### src/rtl/recon_sample_scheduler.sv
`default_nettype none
// ============================================================================
// Module   : recon_sample_scheduler
// Purpose  : Sequences reconstruction-filter flush/settle/run and decimates
//            filter output into a small output FIFO with overflow tracking.
// Revision : 1.0 - initial release
// ============================================================================
module recon_sample_scheduler #(
  parameter int IN_BW      = 24,
  parameter int CNT_BW     = 16,
  parameter int FIFO_DEPTH = 4
) (
  input  logic                    i_clock,
  input  logic                    i_reset,
  input  logic                    i_enable,
  input  logic [CNT_BW-1:0]       i_cfg_div,
  input  logic [CNT_BW-1:0]       i_cfg_settle,
  input  logic signed [IN_BW-1:0] i_filt_out,
  output logic                    o_filt_reset,
  output logic signed [IN_BW-1:0] o_out_data,
  output logic                    o_out_valid,
  input  logic                    i_out_ready,
  output logic                    o_running,
  output logic                    o_overflow,
  output logic [7:0]              o_drop_count
);

  localparam int c_PTR_W = (FIFO_DEPTH > 1) ? $clog2(FIFO_DEPTH) : 1;
  localparam int c_OCC_W = c_PTR_W + 1;
  localparam logic [CNT_BW-1:0]  c_CNT_ONE = CNT_BW'(1);
  localparam logic [CNT_BW:0]    c_INC_ONE = (CNT_BW+1)'(1);
  localparam logic [c_PTR_W-1:0] c_PTR_ONE = c_PTR_W'(1);
  localparam logic [c_OCC_W-1:0] c_OCC_ONE = c_OCC_W'(1);
  localparam logic [c_OCC_W-1:0] c_FULL    = c_OCC_W'(FIFO_DEPTH);

  typedef enum logic [1:0] {
    ST_IDLE   = 2'd0,
    ST_FLUSH  = 2'd1,
    ST_SETTLE = 2'd2,
    ST_RUN    = 2'd3
  } state_t;

  state_t              r_state;
  logic [CNT_BW-1:0]   r_cnt;
  logic [CNT_BW-1:0]   r_div_m1;
  logic [CNT_BW-1:0]   r_settle;
  logic                r_filt_reset;
  logic                r_running;

  logic signed [IN_BW-1:0] r_mem [FIFO_DEPTH];
  logic [c_PTR_W-1:0]      r_rd_ptr;
  logic [c_PTR_W-1:0]      r_wr_ptr;
  logic [c_OCC_W-1:0]      r_count;
  logic signed [IN_BW-1:0] r_out_data;
  logic                    r_out_valid;
  logic                    r_overflow;
  logic [7:0]              r_drop_count;

  logic                    w_capture;
  logic                    w_flush_entry;
  logic [CNT_BW:0]         w_cnt_inc;
  logic                    w_full;
  logic                    w_pop;
  logic                    w_push;
  logic                    w_drop;
  logic [c_PTR_W-1:0]      w_rd_next;
  logic [c_OCC_W-1:0]      w_count_next;
  logic signed [IN_BW-1:0] w_head_next;

  assign w_capture     = (r_state == ST_RUN) && (r_cnt == r_div_m1);
  assign w_flush_entry = (r_state == ST_IDLE) && i_enable;
  assign w_cnt_inc     = {1'b0, r_cnt} + c_INC_ONE;

  // Filt_reset and running are computed from the next state so they line up
  // with the state register rather than lagging it by a cycle.
  always_ff @(posedge i_clock) begin
    if (i_reset) begin
      r_state      <= ST_IDLE;
      r_cnt        <= '0;
      r_div_m1     <= '0;
      r_settle     <= '0;
      r_filt_reset <= 1'b1;
      r_running    <= 1'b0;
    end else begin
      case (r_state)
        ST_IDLE: begin
          if (i_enable) begin
            r_state  <= ST_FLUSH;
            r_cnt    <= '0;
            r_div_m1 <= (i_cfg_div == '0) ? '0 : (i_cfg_div - c_CNT_ONE);
            r_settle <= i_cfg_settle;
          end
        end
        ST_FLUSH: begin
          if (!i_enable) begin
            r_state <= ST_IDLE;
            r_cnt   <= '0;
          end else if (r_cnt == c_CNT_ONE) begin
            r_state      <= ST_SETTLE;
            r_cnt        <= '0;
            r_filt_reset <= 1'b0;
          end else begin
            r_cnt <= r_cnt + c_CNT_ONE;
          end
        end
        ST_SETTLE: begin
          if (!i_enable) begin
            r_state      <= ST_IDLE;
            r_cnt        <= '0;
            r_filt_reset <= 1'b1;
          end else if (w_cnt_inc >= {1'b0, r_settle}) begin
            r_state   <= ST_RUN;
            r_cnt     <= '0;
            r_running <= 1'b1;
          end else begin
            r_cnt <= r_cnt + c_CNT_ONE;
          end
        end
        ST_RUN: begin
          if (!i_enable) begin
            r_state      <= ST_IDLE;
            r_cnt        <= '0;
            r_filt_reset <= 1'b1;
            r_running    <= 1'b0;
          end else if (r_cnt == r_div_m1) begin
            r_cnt <= '0;
          end else begin
            r_cnt <= r_cnt + c_CNT_ONE;
          end
        end
        default: begin
          r_state      <= ST_IDLE;
          r_cnt        <= '0;
          r_filt_reset <= 1'b1;
          r_running    <= 1'b0;
        end
      endcase
    end
  end

  assign w_full    = (r_count == c_FULL);
  assign w_pop     = r_out_valid & i_out_ready;
  assign w_push    = w_capture & (~w_full | w_pop);
  assign w_drop    = w_capture & w_full & ~w_pop;
  assign w_rd_next = w_pop ? (r_rd_ptr + c_PTR_ONE) : r_rd_ptr;

  // When the new head slot is the one being written this cycle, bypass memory.
  assign w_head_next = (w_push && (w_rd_next == r_wr_ptr)) ? i_filt_out : r_mem[w_rd_next];

  always_comb begin
    w_count_next = r_count;
    if (w_push && !w_pop) begin
      w_count_next = r_count + c_OCC_ONE;
    end else if (!w_push && w_pop) begin
      w_count_next = r_count - c_OCC_ONE;
    end
  end

  always_ff @(posedge i_clock) begin
    if (w_push) begin
      r_mem[r_wr_ptr] <= i_filt_out;
    end
  end

  always_ff @(posedge i_clock) begin
    if (i_reset) begin
      r_rd_ptr     <= '0;
      r_wr_ptr     <= '0;
      r_count      <= '0;
      r_out_data   <= '0;
      r_out_valid  <= 1'b0;
      r_overflow   <= 1'b0;
      r_drop_count <= '0;
    end else if (w_flush_entry) begin
      r_rd_ptr     <= '0;
      r_wr_ptr     <= '0;
      r_count      <= '0;
      r_out_valid  <= 1'b0;
      r_overflow   <= 1'b0;
      r_drop_count <= '0;
    end else begin
      if (w_push) begin
        r_wr_ptr <= r_wr_ptr + c_PTR_ONE;
      end
      r_rd_ptr    <= w_rd_next;
      r_count     <= w_count_next;
      r_out_valid <= (w_count_next != '0);
      if (w_count_next != '0) begin
        r_out_data <= w_head_next;
      end
      if (w_drop) begin
        r_overflow <= 1'b1;
        if (r_drop_count != 8'hFF) begin
          r_drop_count <= r_drop_count + 8'd1;
        end
      end
    end
  end

  assign o_filt_reset = r_filt_reset;
  assign o_running    = r_running;
  assign o_out_data   = r_out_data;
  assign o_out_valid  = r_out_valid;
  assign o_overflow   = r_overflow;
  assign o_drop_count = r_drop_count;

endmodule
`default_nettype wire

### config.mk
export PLATFORM = asap7
export DESIGN_NAME = recon_sample_scheduler
export DESIGN_NICKNAME = d
export VERILOG_FILES = /design/src/rtl/recon_sample_scheduler.sv
export SDC_FILE = /design/constraint.sdc
export NUM_CORES = 1
export LEC_CHECK = 0
export BUFFER_PORTS_ARGS = -buffer_cell BUFx2_ASAP7_75t_R
export CAP_MARGIN = 10
export CORE_ASPECT_RATIO = 1.2
export CORE_MARGIN = 1.5
export CORE_UTILIZATION = 40
export CORNER = WC
export DETAILED_ROUTE_END_ITERATION = 8
export MAX_ROUTING_LAYER = M5
export PLACE_DENSITY = 0.6
export SLEW_MARGIN = 20
export SYNTH_ARGS = -nofsm -noshare
export SYNTH_HDL_FRONTEND = slang
export SYNTH_SLANG_ARGS = --single-unit
### constraint.sdc
# times in ps, capacitances in fF
create_clock -name i_clock -period 1140 [get_ports i_clock]
set_input_delay 114 -clock i_clock [delete_from_list [all_inputs] [get_ports i_clock]]
set_output_delay 114 -clock i_clock [all_outputs]
set_load 2 [all_outputs]
# Yosys cells after proc, flatten, opt, wreduce, memory -nomap -nowiden
# Memory sizes are Yosys's and may differ from the RTL's. A register that Yosys moved wholly into a read port is not among the register bits.
# Cells that the tools add are included.
word_totals:
  reg_bits: 69
  mem_bits_rw: 96
  inputBits: 60
  output_inout_bits: 36
  elab_cells: 94
  memories: 1
classes:
  add_sub_neg: 8
  n_lt_le_gt_ge: 1
  n_eq_ne: 16
  muxes: 29
  bitwise: 8
  n_reduce_logical: 19
memory_table:
  columns: ["name", "words", "word_bits", "rd", "rd_clocked_by_memory_dff", "wr", "line_no", "source"]
  rows:
  - ["r_mem", 4, 24, 1, 1, 1, "50", "logic signed [IN_BW-1:0] r_mem [FIFO_DEPTH];"]
ops:
  columns: ["operator", "count"]
  rows:
  - ["16-bit 2-to-1 mux", 8]
  - ["16-bit case mux with 4 select lines", 1]
  - ["16-bit by 1-bit adder with 17-bit output (second input constant)", 1]
  - ["17-bit by 16-bit greater-or-equal comparator with 1-bit output", 1]
  - ["16-bit by 1-bit adder with 16-bit output (second input constant)", 1]
  - ["16-bit by 1-bit == test with 1-bit output (second input constant)", 1]
  - ["16-bit == test", 1]
  - ["16-bit logical NOT", 1]
  - ["16-bit by 1-bit subtractor with 16-bit output (second input constant)", 1]
  - ["2-bit 2-to-1 mux", 7]
  - ["2-bit inequality test (second input constant)", 7]
  - ["4-bit AND reduction", 3]
  - ["8-bit by 1-bit adder with 8-bit output (second input constant)", 1]
  - ["1-bit 2-to-1 mux", 8]
  - ["8-bit inequality test (second input constant)", 1]
  - ["2-bit case mux with 4 select lines", 1]
  - ["3-bit 2-to-1 mux", 2]
  - ["3-bit inequality test (second input constant)", 2]
  - ["2-bit AND reduction", 3]
  - ["2-bit by 1-bit adder with 2-bit output (second input constant)", 2]
  - ["1-bit AND", 4]
  - ["2-bit == test (second input constant)", 2]
  - ["1-bit logical AND", 4]
  - ["1-bit case mux with 2 select lines", 2]
  - ["other kinds (11)", 16]

# Longest topological paths before layout
# Gate-level depths: netlist of the first run.
logic_depth:
  ltp_word: 10
  ltp_mapped: 13
  mapped_depth_nobuf: 9

# Worst setup path after synthesis of the first run
# OpenSTA, ideal clock, no wires.
synth_path:
  path_kind: "register to register"
  startpoint: "register r_cnt[7]"
  endpoint: "register r_cnt[2]"
  setup_time_ps: 8.5
  t_arrival_ps: 664.6
  slack_ps: 467.0
  stages_incl_launch_ff: 14
  path_buffers: 4
  cell_sequence: "DFFHQNx1 BUFx6f OR4x2 BUFx3 OR4x1 XNOR2x2 OA222x2 AND5x1 AOI22x1 AO21x2 BUFx3 AND2x2 AO32x1 BUFx2"
synth_between:
  elab_chain_cells: 5
  word_cells_on_any_way: 11
  classes_between: "add/sub (1); order compare (1); eq/ne (2); mux (7)"
synth_rtl:
  columns: ["item", "line_no", "source"]
  rows:
  - ["start: declaration", "44", "logic [CNT_BW-1:0] r_cnt;"]
  - ["start signal: assignment", "103", "r_cnt <= r_cnt + c_CNT_ONE;"]
  - ["start signal: assignment", "116", "r_cnt <= r_cnt + c_CNT_ONE;"]
  - ["start signal: assignment", "128", "r_cnt <= r_cnt + c_CNT_ONE;"]
  - ["16-bit by 1-bit adder with 17-bit output", "72", "assign w_cnt_inc = {1'b0, r_cnt} + c_INC_ONE;"]
  - ["17-bit by 16-bit greater-or-equal comparator with 1-bit output", "111", "end else if (w_cnt_inc >= {1'b0, r_settle}) begin"]
  - ["16-bit 2-to-1 mux", "111", null]
  - ["16-bit 2-to-1 mux", "107", "if (!i_enable) begin"]
  - ["16-bit case mux with 4 select lines (*)", "85", "case (r_state)"]
# Mark *: on every way between the ends. The rest lies on a longest branch, timed or not.
# A chain may end at the register's enable or synchronous reset.

# Worst setup path in the final report of the first run
layout_path:
  startpoint: "register r_cnt[1]"
  endpoint: "memory r_mem[0][4]"
layout_between:
  elab_chain_cells: 5
layout_rtl:
  columns: ["item", "line_no", "source"]
  rows:
  - ["16-bit == test", "70", "assign w_capture = (r_state == ST_RUN) && (r_cnt == r_div_m1);"]
  - ["1-bit logical AND", "70", null]
  - ["1-bit AND", "143", "assign w_push = w_capture & (~w_full | w_pop);"]
  - ["1-bit 2-to-1 mux", "160", "if (w_push) begin"]
  - ["1-bit 2-to-1 mux (implied by the code)", "161", "r_mem[r_wr_ptr] <= i_filt_out;"]
  - ["end: declaration", "50", null]
# Every way passes these cells.

==> impl_metrics.yaml, run 1 <==
pwr:
  power-per-cell-area_nw_per_um2: 2040
  power.leakage_uw: 2.10
  ir_worst_vdd_v: 0.000797
routing:
  viasPerCell: 7.16
  drt_first_pass_iters: 4
  detailedRoute.firstIterationViolations: 242
  drc_errors_left: 0
  wirelength_um: 2960
  final_antenna_net_count: 0
  routed_wire_length_per_instance_um: 2.23
  num_vias: 9509
placement:
  place.detailed.hpwl_um: 2110
  portBuffers: 95
  gp_congestion: 0.599
  postPlaceCellArea_um2: 147
global_route:
  grt_first_pass_wirelength_um: 4580
  grt_start_max_net_pins: 99
  gr_overflow_total: 0
  grt.total_usage: 0.0952
  grt_pass1_vias: 8689
logic_synthesis:
  synth_ff_type: "DFFHQNx1_ASAP7_75t_R"
  synth_async_sr_flop_share: 0
  synth.most_common_cell: "DFFHQNx1_ASAP7_75t_R"
  sequential_fraction_of_the_synthesis_area: 0.376
  post_synth.cell_area_avg_um2: 0.127
  synthTopCellsByArea: "DFFHQNx1_ASAP7_75t_R, AO21x1_ASAP7_75t_R, OA211x2_ASAP7_75t_R"
  ys_warn_count: 1
  synth_top_area_frac: 0.376
  synth_top_area_cell: "DFFHQNx1_ASAP7_75t_R"
  synth_common_cells: "DFFHQNx1_ASAP7_75t_R, AO21x1_ASAP7_75t_R, INVx1_ASAP7_75t_R, NOR2x1_ASAP7_75t_R, NAND2x1_ASAP7_75t_R"
  synthCells: 1156
  synth.lib_cells_used.distinct: 47
  synth_nets: 1216
  yosys_register_bits: 189
  syn_area_um2: 147
critical_path:
  critical_path.max_stage_delay_ps: 142
  crit_start: "r_cnt[1]$_SDFFE_PP0P_"
  slowest_cell_on_the_critical_path: "DFFHQNx1_ASAP7_75t_R"
  timing.setup.critical_path_class: "flop to flop"
  crit_chain: "XOR2x2 > OR4x1 > OR5x1 > OR4x2 > OR2x6 > INVx1 > AND3x1 > BUFx3 > NOR2x1 > AO21x1"
  crit-reg2reg-launch: "r_cnt[1]$_SDFFE_PP0P_"
  setup.worst_path.end_class: "flop"
  start_kind: "flop"
  timing.critical_path.arrival_ps: 958
  cp_max_fo: 36
  r2r_cells: 10
  critPathRequiredTime_ps: 1263
sta:
  worst_clock_skew_ps: 7.91
  worstMarginPinSlew_ps: 214
  fmax_mhz: 1200
  setup_viol: 0
  timing.slew.headroom: 0.332
  tns_ps: 0
  final_max_slew_viol_count: 0
  hold_viol_final: 0
  min_period_ps: 836
  final.period_utilization: 0.733
  unrepaired_setup_endpoints_after_global_routing: "false"
cts:
  clock_sink_count: 189
  cts_resized: 0
  numCtsBuffers: 17
  cts.path.max_buffers: 2
  clk_pin_slew_worst_paths_ps: 30
  clkLatencyLatePin_ps: 129
  ctsHtreeMaxLevel: 4
  tritoncts: "built"
  clk_root_buffer_cell: "BUFx4_ASAP7_75t_R"
finish:
  antenna_cells: 0
  synthToLayoutAreaGrowth_pct: 5.84
  fillCellCount: 1840
  fin_nets: 1221
  final_layout_size_suffix_gt1_frac: 0.319
  final_design_area_no_fill_um2: 155
worst_hold_path:
  path_type_of_the_worst_min_delay_path: "input pin to flop"
  min_from: "i_filt_out[1]"
  min_delay_path_depth: 2
floorplanning:
  vertical_die_dimension_um: 24.0
  core-area_um2: 363
  initial_core_util: 0.404
  die_area_um2: 491
  die_w_um: 20.5
  pin_count: 96
  core.rowCount: 77
run:
  max-cap-violations: 0
outcome:
  run_status: "finished, final reports clean"
[worst paths after layout]
path	endpoint	slack, ps
min reg2reg	r_div_m1[13]$_SDFFE_PP0P_	79
max	r_mem[0][4]$_DFFE_PP_	304
max reg2reg	r_mem[0][4]$_DFFE_PP_	304
min	r_mem[2][1]$_DFFE_PP_	24
[critical path: cells and delay by family (launching register included)]
| family | cells | cell delay (ps) |
|---|---|---|
| compound gates | 1 | 39 |
| xor+xnor | 1 | 60 |
| buf+inv | 2 | 140 |
| flops | 1 | 142 |
| simple gates | 6 | 430 |
[routing by layer]
metal  global-route usage  routed length (µm)  up-vias
M7                      -                   0        -
M6                      -                   0        0
M5                 0.0293                 131        0
M4                 0.0174                 161       90
M3                  0.148                1470      313
M2                  0.162                1200     5242
M1                      -                   -     3864
[logic make-up (layout without fill, tap and decap cells)]
| group | Yosys count | in the layout | synth area share |
|---|---|---|---|
| adder cells (fa/ha/maj) | 2 | 2 | 0.00179 |
| flip-flops | 189 | 189 | 0.376 |
| AO/OA/AOI/OAI | 348 | 348 | 0.251 |
| XOR/XNOR | 45 | 45 | 0.0497 |
| AND/OR/NAND/NOR | 328 | 328 | 0.204 |
| buffers and inverters | 244 | 262 | 0.118 |
[registers in the layout (all words and copies together) (netlist names)]
signal        cells
o_drop_count      8
o_filt_reset      1
o_out_data       24
o_out_valid       1
o_overflow        1
o_running         1
r_cnt            16
r_count           3
r_div_m1         16
r_mem            96
r_rd_ptr          2
r_settle         16
r_state           2
r_wr_ptr          2
[report_power, final]
part / total [µW] / leakage, µW / internal (µW) / switching [µW]
combinational: 22.4 / 1.42 / 10.9 / 10.1
sequential: 160 / 0.563 / 157 / 2.52
clock: 134 / 0.115 / 69.7 / 63.9
[cells in the final DEF (no fill, tap or decap), types with 14 or more instances in the layout]
master	instances
AO32x1_ASAP7_75t_R	17
INVx1_ASAP7_75t_R	117
NAND2x1_ASAP7_75t_R	94
XNOR2x2_ASAP7_75t_R	16
OR3x1_ASAP7_75t_R	19
OA211x2_ASAP7_75t_R	93
OA21x2_ASAP7_75t_R	35
XOR2x2_ASAP7_75t_R	24
AND2x2_ASAP7_75t_R	28
BUFx10_ASAP7_75t_R	20
OAI21x1_ASAP7_75t_R	22
NOR2x1_ASAP7_75t_R	118
BUFx2_ASAP7_75t_R	102
OR2x2_ASAP7_75t_R	14
AND3x1_ASAP7_75t_R	15
DFFHQNx1_ASAP7_75t_R	189
AO21x1_ASAP7_75t_R	150
[what timing repair did]
item,in CTS,in global routing
hold buffers,0,1
hold endpoints to repair,0,1
setup buffers,0,0
[per-stage QoR]
| stage | hold slack [ps] | instances | util | setup slack, ps | total power [µW] |
|---|---|---|---|---|---|
| 6_report | 24.5 | 1328 | 0.428 | 304 | 316 |
| 3_5_place_dp | 80.0 | 1293 | 0.407 | 319 | 188 |
| 3_3_place_gp | 79.3 | 1288 | 0.404 | 324 | 188 |
| 5_1_grt | 13.9 | 1328 | 0.428 | 282 | 325 |
| 2_1_floorplan | 76.9 | 1156 | - | 467 | 183 |
| 4_1_cts | 2.98 | 1325 | 0.426 | 311 | 319 |
[final cells by class]
cell class,count,area [µm²],share of cell area
clock buffers,21,4.42,0.0285
inverters,118,5.18,0.0334
clock inverters,11,2.43,0.0157
repair buffers,112,9.30,0.0600
flip-flops and latches,189,55.1,0.355
multi-input cells,723,74.2,0.478
well taps,154,4.49,0.0289
Note: power is estimated with default switching activity, not from simulation.
==> run 2, diff against run 1 <==
PLACE_DENSITY = 0.62   (was 0.6)
clock period = 760 ps   (was 1140 ps; I/O delays follow)
==> run 2 against run 1 <==
  * Die area is the same
  * Via count is 1.5% higher
  * Combinational power increased by 63%
  * Clock power up 60%
  * Clock-buffer cell count up 2
  * Cell count increased by 4.7%
  * Setup slack worse by 250 ps
  * Hold slack got worse by 17 ps
  * Routed wire length up 0.13%
==> impl_metrics.yaml, run 2 (synthesized netlist as in run 1, its figures left out) <==
cts:
  clock_sink_count: 189
  cts.path.max_buffers: 2
  clk_root_buffer_cell: "BUFx4_ASAP7_75t_R"
  post_cts.repair.setup_buffers: 0
  numCtsBuffers: 17
  ctsHtreeMaxLevel: 4
  clk_pin_slew_worst_paths_ps: 27
  tritoncts: "built"
  clkLatencyLatePin_ps: 128
finish:
  area_taken_by_multi_input_logic_gates_um2: 74.2
  mostFrequentLayoutCells: "DFFHQNx1_ASAP7_75t_R, BUFx2_ASAP7_75t_R, AO21x1_ASAP7_75t_R, NOR2x1_ASAP7_75t_R, INVx1_ASAP7_75t_R"
  final_layout_size_suffix_gt1_frac: 0.354
  seqCellArea_um2: 55.1
  fin_nets: 1286
  fillCellCount: 1811
  largest-register: "r_mem"
  antenna_cells: 0
  synthToLayoutAreaGrowth_pct: 8.97
  largest_register_ffs: 96
  post_layout_nonfiller_instances: 1390
  layout_commonest_cell: "DFFHQNx1_ASAP7_75t_R"
critical_path:
  r2r_cells: 9
  critPathRequiredTime_ps: 879
  setup.worst_path.end_class: "flop"
  crit-reg2reg-capture: "o_out_data[18]$_SDFFE_PP0P_"
  timing.critical_path.arrival_ps: 828
  crit-reg2reg-launch: "r_cnt[7]$_SDFFE_PP0P_"
  setup.reg_to_reg.worst_slack_ps: 51
  cp_max_fo: 24
  start_kind: "flop"
  timing.setup.critical_path_class: "flop to flop"
worst_hold_path:
  min_from: "i_cfg_div[11]"
  min_delay_worst_endpoint: "r_div_m1[11]$_SDFFE_PP0P_"
  min_delay_path_depth: 4
  path_type_of_the_worst_min_delay_path: "input pin to flop"
routing:
  wirelength_um: 2970
  drc_errors_left: 0
  final_antenna_net_count: 0
  viasPerCell: 6.94
  routed_wire_length_per_instance_um: 2.13
  detailedRoute.firstIterationViolations: 249
  num_vias: 9650
  drt_first_pass_iters: 4
placement:
  placedCellCount: 1306
  gp_congestion: 0.620
  place.detailed.hpwl_um: 2040
  portBuffers: 95
floorplanning:
  pin_count: 96
  initial_core_util: 0.404
  die_area_um2: 491
  vertical_die_dimension_um: 24.0
  die_w_um: 20.5
  core.rowCount: 77
  core-area_um2: 363
sta:
  timing.slew.headroom: 0.421
  worst_clock_skew_ps: 8.53
  fmax_mhz: 1410
  min_period_ps: 709
  setup_viol: 0
  hold_viol_final: 0
  tns_ps: 0
  unrepaired_setup_endpoints_after_global_routing: "false"
  final.period_utilization: 0.933
  final_max_slew_viol_count: 0
  worstMarginPinSlew_ps: 185
pwr:
  power.leakage_uw: 2.18
  power-per-cell-area_nw_per_um2: 3080
  ir_worst_vdd_v: 0.00132
outcome:
  run_status: "finished, final reports clean"
global_route:
  grt.total_usage: 0.0951
  gr_overflow_total: 0
  grt_first_pass_wirelength_um: 4580
  grt_start_max_net_pins: 98
  grt_pass1_vias: 8831
run:
  max-cap-violations: 0
==> run 2: layout make-up <==
cell class              instances  area share
repair buffers                177      0.0874
flip-flops and latches        189       0.345
multi-input cells             723       0.465
clock buffers                  23      0.0346
clock inverters                 6     0.00785
well taps                     154      0.0281
inverters                     118      0.0324
==> run 2: repair_timing <==
| action | CTS | global route |
|---|---|---|
| hold endpoints to repair | 122 | 2 |
| hold buffers | 51 | 2 |
| gates resized for setup | 0 | 0 |
==> run 2: worst max path at each step <==
stage | start | to | slack, ps
floorplan | r_cnt[7]$_SDFFE_PP0P_ | r_cnt[2]$_SDFFE_PP0P_ | 87
global placement | r_cnt[7]$_SDFFE_PP0P_ | o_out_data[14]$_SDFFE_PP0P_ | 65
detailed placement | r_cnt[7]$_SDFFE_PP0P_ | o_out_data[18]$_SDFFE_PP0P_ | 65
CTS | r_cnt[7]$_SDFFE_PP0P_ | o_out_data[18]$_SDFFE_PP0P_ | 58
global route | r_cnt[7]$_SDFFE_PP0P_ | o_out_data[1]$_SDFFE_PP0P_ | 37
finish | r_cnt[7]$_SDFFE_PP0P_ | o_out_data[18]$_SDFFE_PP0P_ | 51
==> run 2: critical path, stage by stage, from the launching register on <==
cell	delay, ps
DFFHQNx1_ASAP7_75t_R	120
XOR2x2_ASAP7_75t_R	54
OR4x1_ASAP7_75t_R	54
OR5x1_ASAP7_75t_R	68
OR4x2_ASAP7_75t_R	97
OR2x6_ASAP7_75t_R	57
OR3x2_ASAP7_75t_R	107
OA21x2_ASAP7_75t_R	52
AO21x1_ASAP7_75t_R	32
OA211x2_ASAP7_75t_R	48
==> run 2: where the power goes <==
group	internal, µW	switching [µW]	leakage (µW)
Sequential	236	3.64	0.563
Combinational	19.0	16.1	1.48
Clock	127	88.1	0.128
==> run 2: per-layer routing <==
metal	vias to the layer above	global-route usage	routed length, µm
M1	3994	-	-
M2	5204	0.160	1160
M3	379	0.154	1520
M4	73	0.0168	190
M5	0	0.0229	102
M6	0	-	0
M7	-	-	0
==> run 2: metrics by stage <==
stage	hold WS, ps	utilization	power (µW)	setup WS, ps	instance area [µm²]
after global routing	0.359	0.440	505	37.1	160
after floorplan	69.2	-	273	87.0	147
after global placement	79.2	0.409	281	65.4	148
final	7.52	0.440	491	50.8	160
after detailed placement	79.6	0.409	281	65.3	148
after CTS	0.230	0.438	495	57.6	159
==> run 3, diff against run 2 <==
BUFFER_PORTS_ARGS = -buffer_cell BUFx3_ASAP7_75t_R   (was -buffer_cell BUFx2_ASAP7_75t_R)
==> run 3 against run 2 <==
  * Flip-flop and latch count stayed put
  * Die area stayed put
  * Largest power group unchanged
  * Cell count is 1.6% higher
  * Power is 4.8% lower
  * Via count is 0.30% lower
  * Clock power is 12% lower
  * Register-to-register slack better by 3 ps
  * Sequential power hardly changed
  * Non-clock buffer count is 19 higher
  * Sequential share of layout area is 0.57 points lower
  * Global-route usage is 0.11 points lower
  * Core utilization is 0.74 points higher
==> impl_metrics.yaml, run 3 (synthesized netlist as in run 1, its figures left out) <==
finish:
  area_taken_by_multi_input_logic_gates_um2: 74.2
  mostFrequentLayoutCells: "DFFHQNx1_ASAP7_75t_R, AO21x1_ASAP7_75t_R, NOR2x1_ASAP7_75t_R, INVx1_ASAP7_75t_R, BUFx3_ASAP7_75t_R"
  largest-register: "r_mem"
  largest_register_ffs: 96
  synthToLayoutAreaGrowth_pct: 10.8
  antenna_cells: 0
  seqCellArea_um2: 55.1
  final_design_area_no_fill_um2: 162
  fillCellCount: 1847
  fin_nets: 1305
  final_layout_size_suffix_gt1_frac: 0.365
  layout_commonest_cell: "DFFHQNx1_ASAP7_75t_R"
routing:
  num_vias: 9621
  route.m3.wl_um: 1510
  detailedRoute.firstIterationViolations: 216
  routed_wire_length_per_instance_um: 2.07
  final_antenna_net_count: 0
  drc_errors_left: 0
  wl_m2_um: 1150
  m4RoutedLength_um: 167
  drt_first_pass_iters: 4
  viasPerCell: 6.81
  wirelength_um: 2920
outcome:
  run_status: "finished, final reports clean"
placement:
  postPlaceCellArea_um2: 150
  gp_congestion: 0.609
  place.detailed.hpwl_um: 2040
  portBuffers: 95
worst_hold_path:
  min_delay_path_depth: 4
  min_delay_worst_endpoint: "r_div_m1[7]$_SDFFE_PP0P_"
  min_from: "i_cfg_div[7]"
  path_type_of_the_worst_min_delay_path: "input pin to flop"
cts:
  clkLatencyLatePin_ps: 129
  cts.path.max_buffers: 2
  clk_root_buffer_cell: "BUFx4_ASAP7_75t_R"
  post_cts.repair.setup_buffers: 0
  numCtsBuffers: 17
  ctsHtreeMaxLevel: 4
  clock_sink_count: 189
  tritoncts: "built"
  clk_pin_slew_worst_paths_ps: 28
global_route:
  grt_start_max_net_pins: 98
  grt.total_usage: 0.0940
  grt_first_pass_wirelength_um: 4530
  gr_overflow_total: 0
  grt_pass1_vias: 8770
sta:
  final.period_utilization: 0.929
  tns_ps: 0
  unrepaired_setup_endpoints_after_global_routing: "false"
  min_period_ps: 706
  final_max_slew_viol_count: 0
  worst_clock_skew_ps: 8.75
  timing.slew.headroom: 0.419
  fmax_mhz: 1420
  hold_viol_final: 0
  worstMarginPinSlew_ps: 186
  fin_hold_ws_ps: 7.04
  setup_viol: 0
floorplanning:
  core-area_um2: 363
  die_w_um: 20.5
  die_area_um2: 491
  core.rowCount: 77
  initial_core_util: 0.404
  vertical_die_dimension_um: 24.0
  pin_count: 96
pwr:
  power.leakage_uw: 2.24
  power-per-cell-area_nw_per_um2: 2880
  ir_worst_vdd_v: 0.00129
critical_path:
  crit-reg2reg-launch: "r_cnt[7]$_SDFFE_PP0P_"
  setup.reg_to_reg.worst_slack_ps: 54
  start_kind: "flop"
  timing.setup.critical_path_class: "flop to flop"
  setup.worst_path.end_class: "flop"
  timing.critical_path.arrival_ps: 826
  r2r_cells: 9
  cp_max_fo: 24
  critPathRequiredTime_ps: 880
  crit-reg2reg-capture: "o_out_data[14]$_SDFFE_PP0P_"
run:
  max-cap-violations: 0
run 3: cell types whose count changed in the layout (fill, tap and decap cells not counted), sizes merged:
cell / before / now
INV: 121 / 123
CKINVDC: 3 / 7
BUF: 200 / 216
run 3: stage by stage:
stage | util | worst slack [ps] | power [µW] | std cells
after global placement | 0.413 | 64.9 | 282 | 1306
after detailed placement | 0.413 | 66.9 | 282 | 1306
after global routing | 0.448 | 37.8 | 481 | 1412
after floorplan | - | 87.0 | 273 | 1156
after CTS | 0.443 | 57.7 | 470 | 1393
final | 0.448 | 54.1 | 468 | 1412
run 3: critical path, cell delays in order, from the launching register on:
cell                  delay [ps]
DFFHQNx1_ASAP7_75t_R         121
XOR2x2_ASAP7_75t_R            54
OR4x1_ASAP7_75t_R             55
OR5x1_ASAP7_75t_R             66
OR4x2_ASAP7_75t_R             97
OR2x6_ASAP7_75t_R             58
OR3x2_ASAP7_75t_R            105
OA21x2_ASAP7_75t_R            51
AO21x1_ASAP7_75t_R            33
OA211x2_ASAP7_75t_R           48
run 3: what timing repair did:
action / 4_1_cts / 5_1_grt
endpoints found under the setup margin: 0 / 0
hold buffers: 55 / 17
hold endpoints to repair: 126 / 46
resized for setup: 0 / 0
run 3: final cells by class:
class                           instances  share of cell area
Timing Repair Buffer                  196               0.103
Multi-Input combinational cell        723               0.457
Inverter                              118              0.0319
Sequential cell                       189               0.339
Clock inverter                         12              0.0171
Tap cell                              154              0.0277
Clock buffer                           20              0.0240
run 3: layer usage:
metal,up-vias,GRT usage,share of wire
M7,-,-,0
M6,0,-,0
M5,0,0.0248,0.035
M4,78,0.0152,0.057
M3,351,0.152,0.52
M2,5158,0.158,0.39
M1,4034,-,-
run 3: worst max path at each step:
stage                                startpoint                          end  slack (ps)  cells past startpoint
after CTS                 r_cnt[7]$_SDFFE_PP0P_  o_out_data[11]$_SDFFE_PP0P_          58                      9
after global routing      r_cnt[7]$_SDFFE_PP0P_  o_out_data[13]$_SDFFE_PP0P_          38                      9
after detailed placement  r_cnt[7]$_SDFFE_PP0P_  o_out_data[13]$_SDFFE_PP0P_          67                      9
after global placement    r_cnt[7]$_SDFFE_PP0P_  o_out_data[14]$_SDFFE_PP0P_          65                      9
final                     r_cnt[7]$_SDFFE_PP0P_  o_out_data[14]$_SDFFE_PP0P_          54                      9
after floorplan           r_cnt[7]$_SDFFE_PP0P_        r_cnt[2]$_SDFFE_PP0P_          87                     13
run 3: power breakdown:
| group | total (µW) | switching (µW) | internal (µW) |
|---|---|---|---|
| Sequential | 240 | 3.61 | 236 |
| Combinational | 39.3 | 16.3 | 21.4 |
| Clock | 189 | 95.9 | 92.6 |
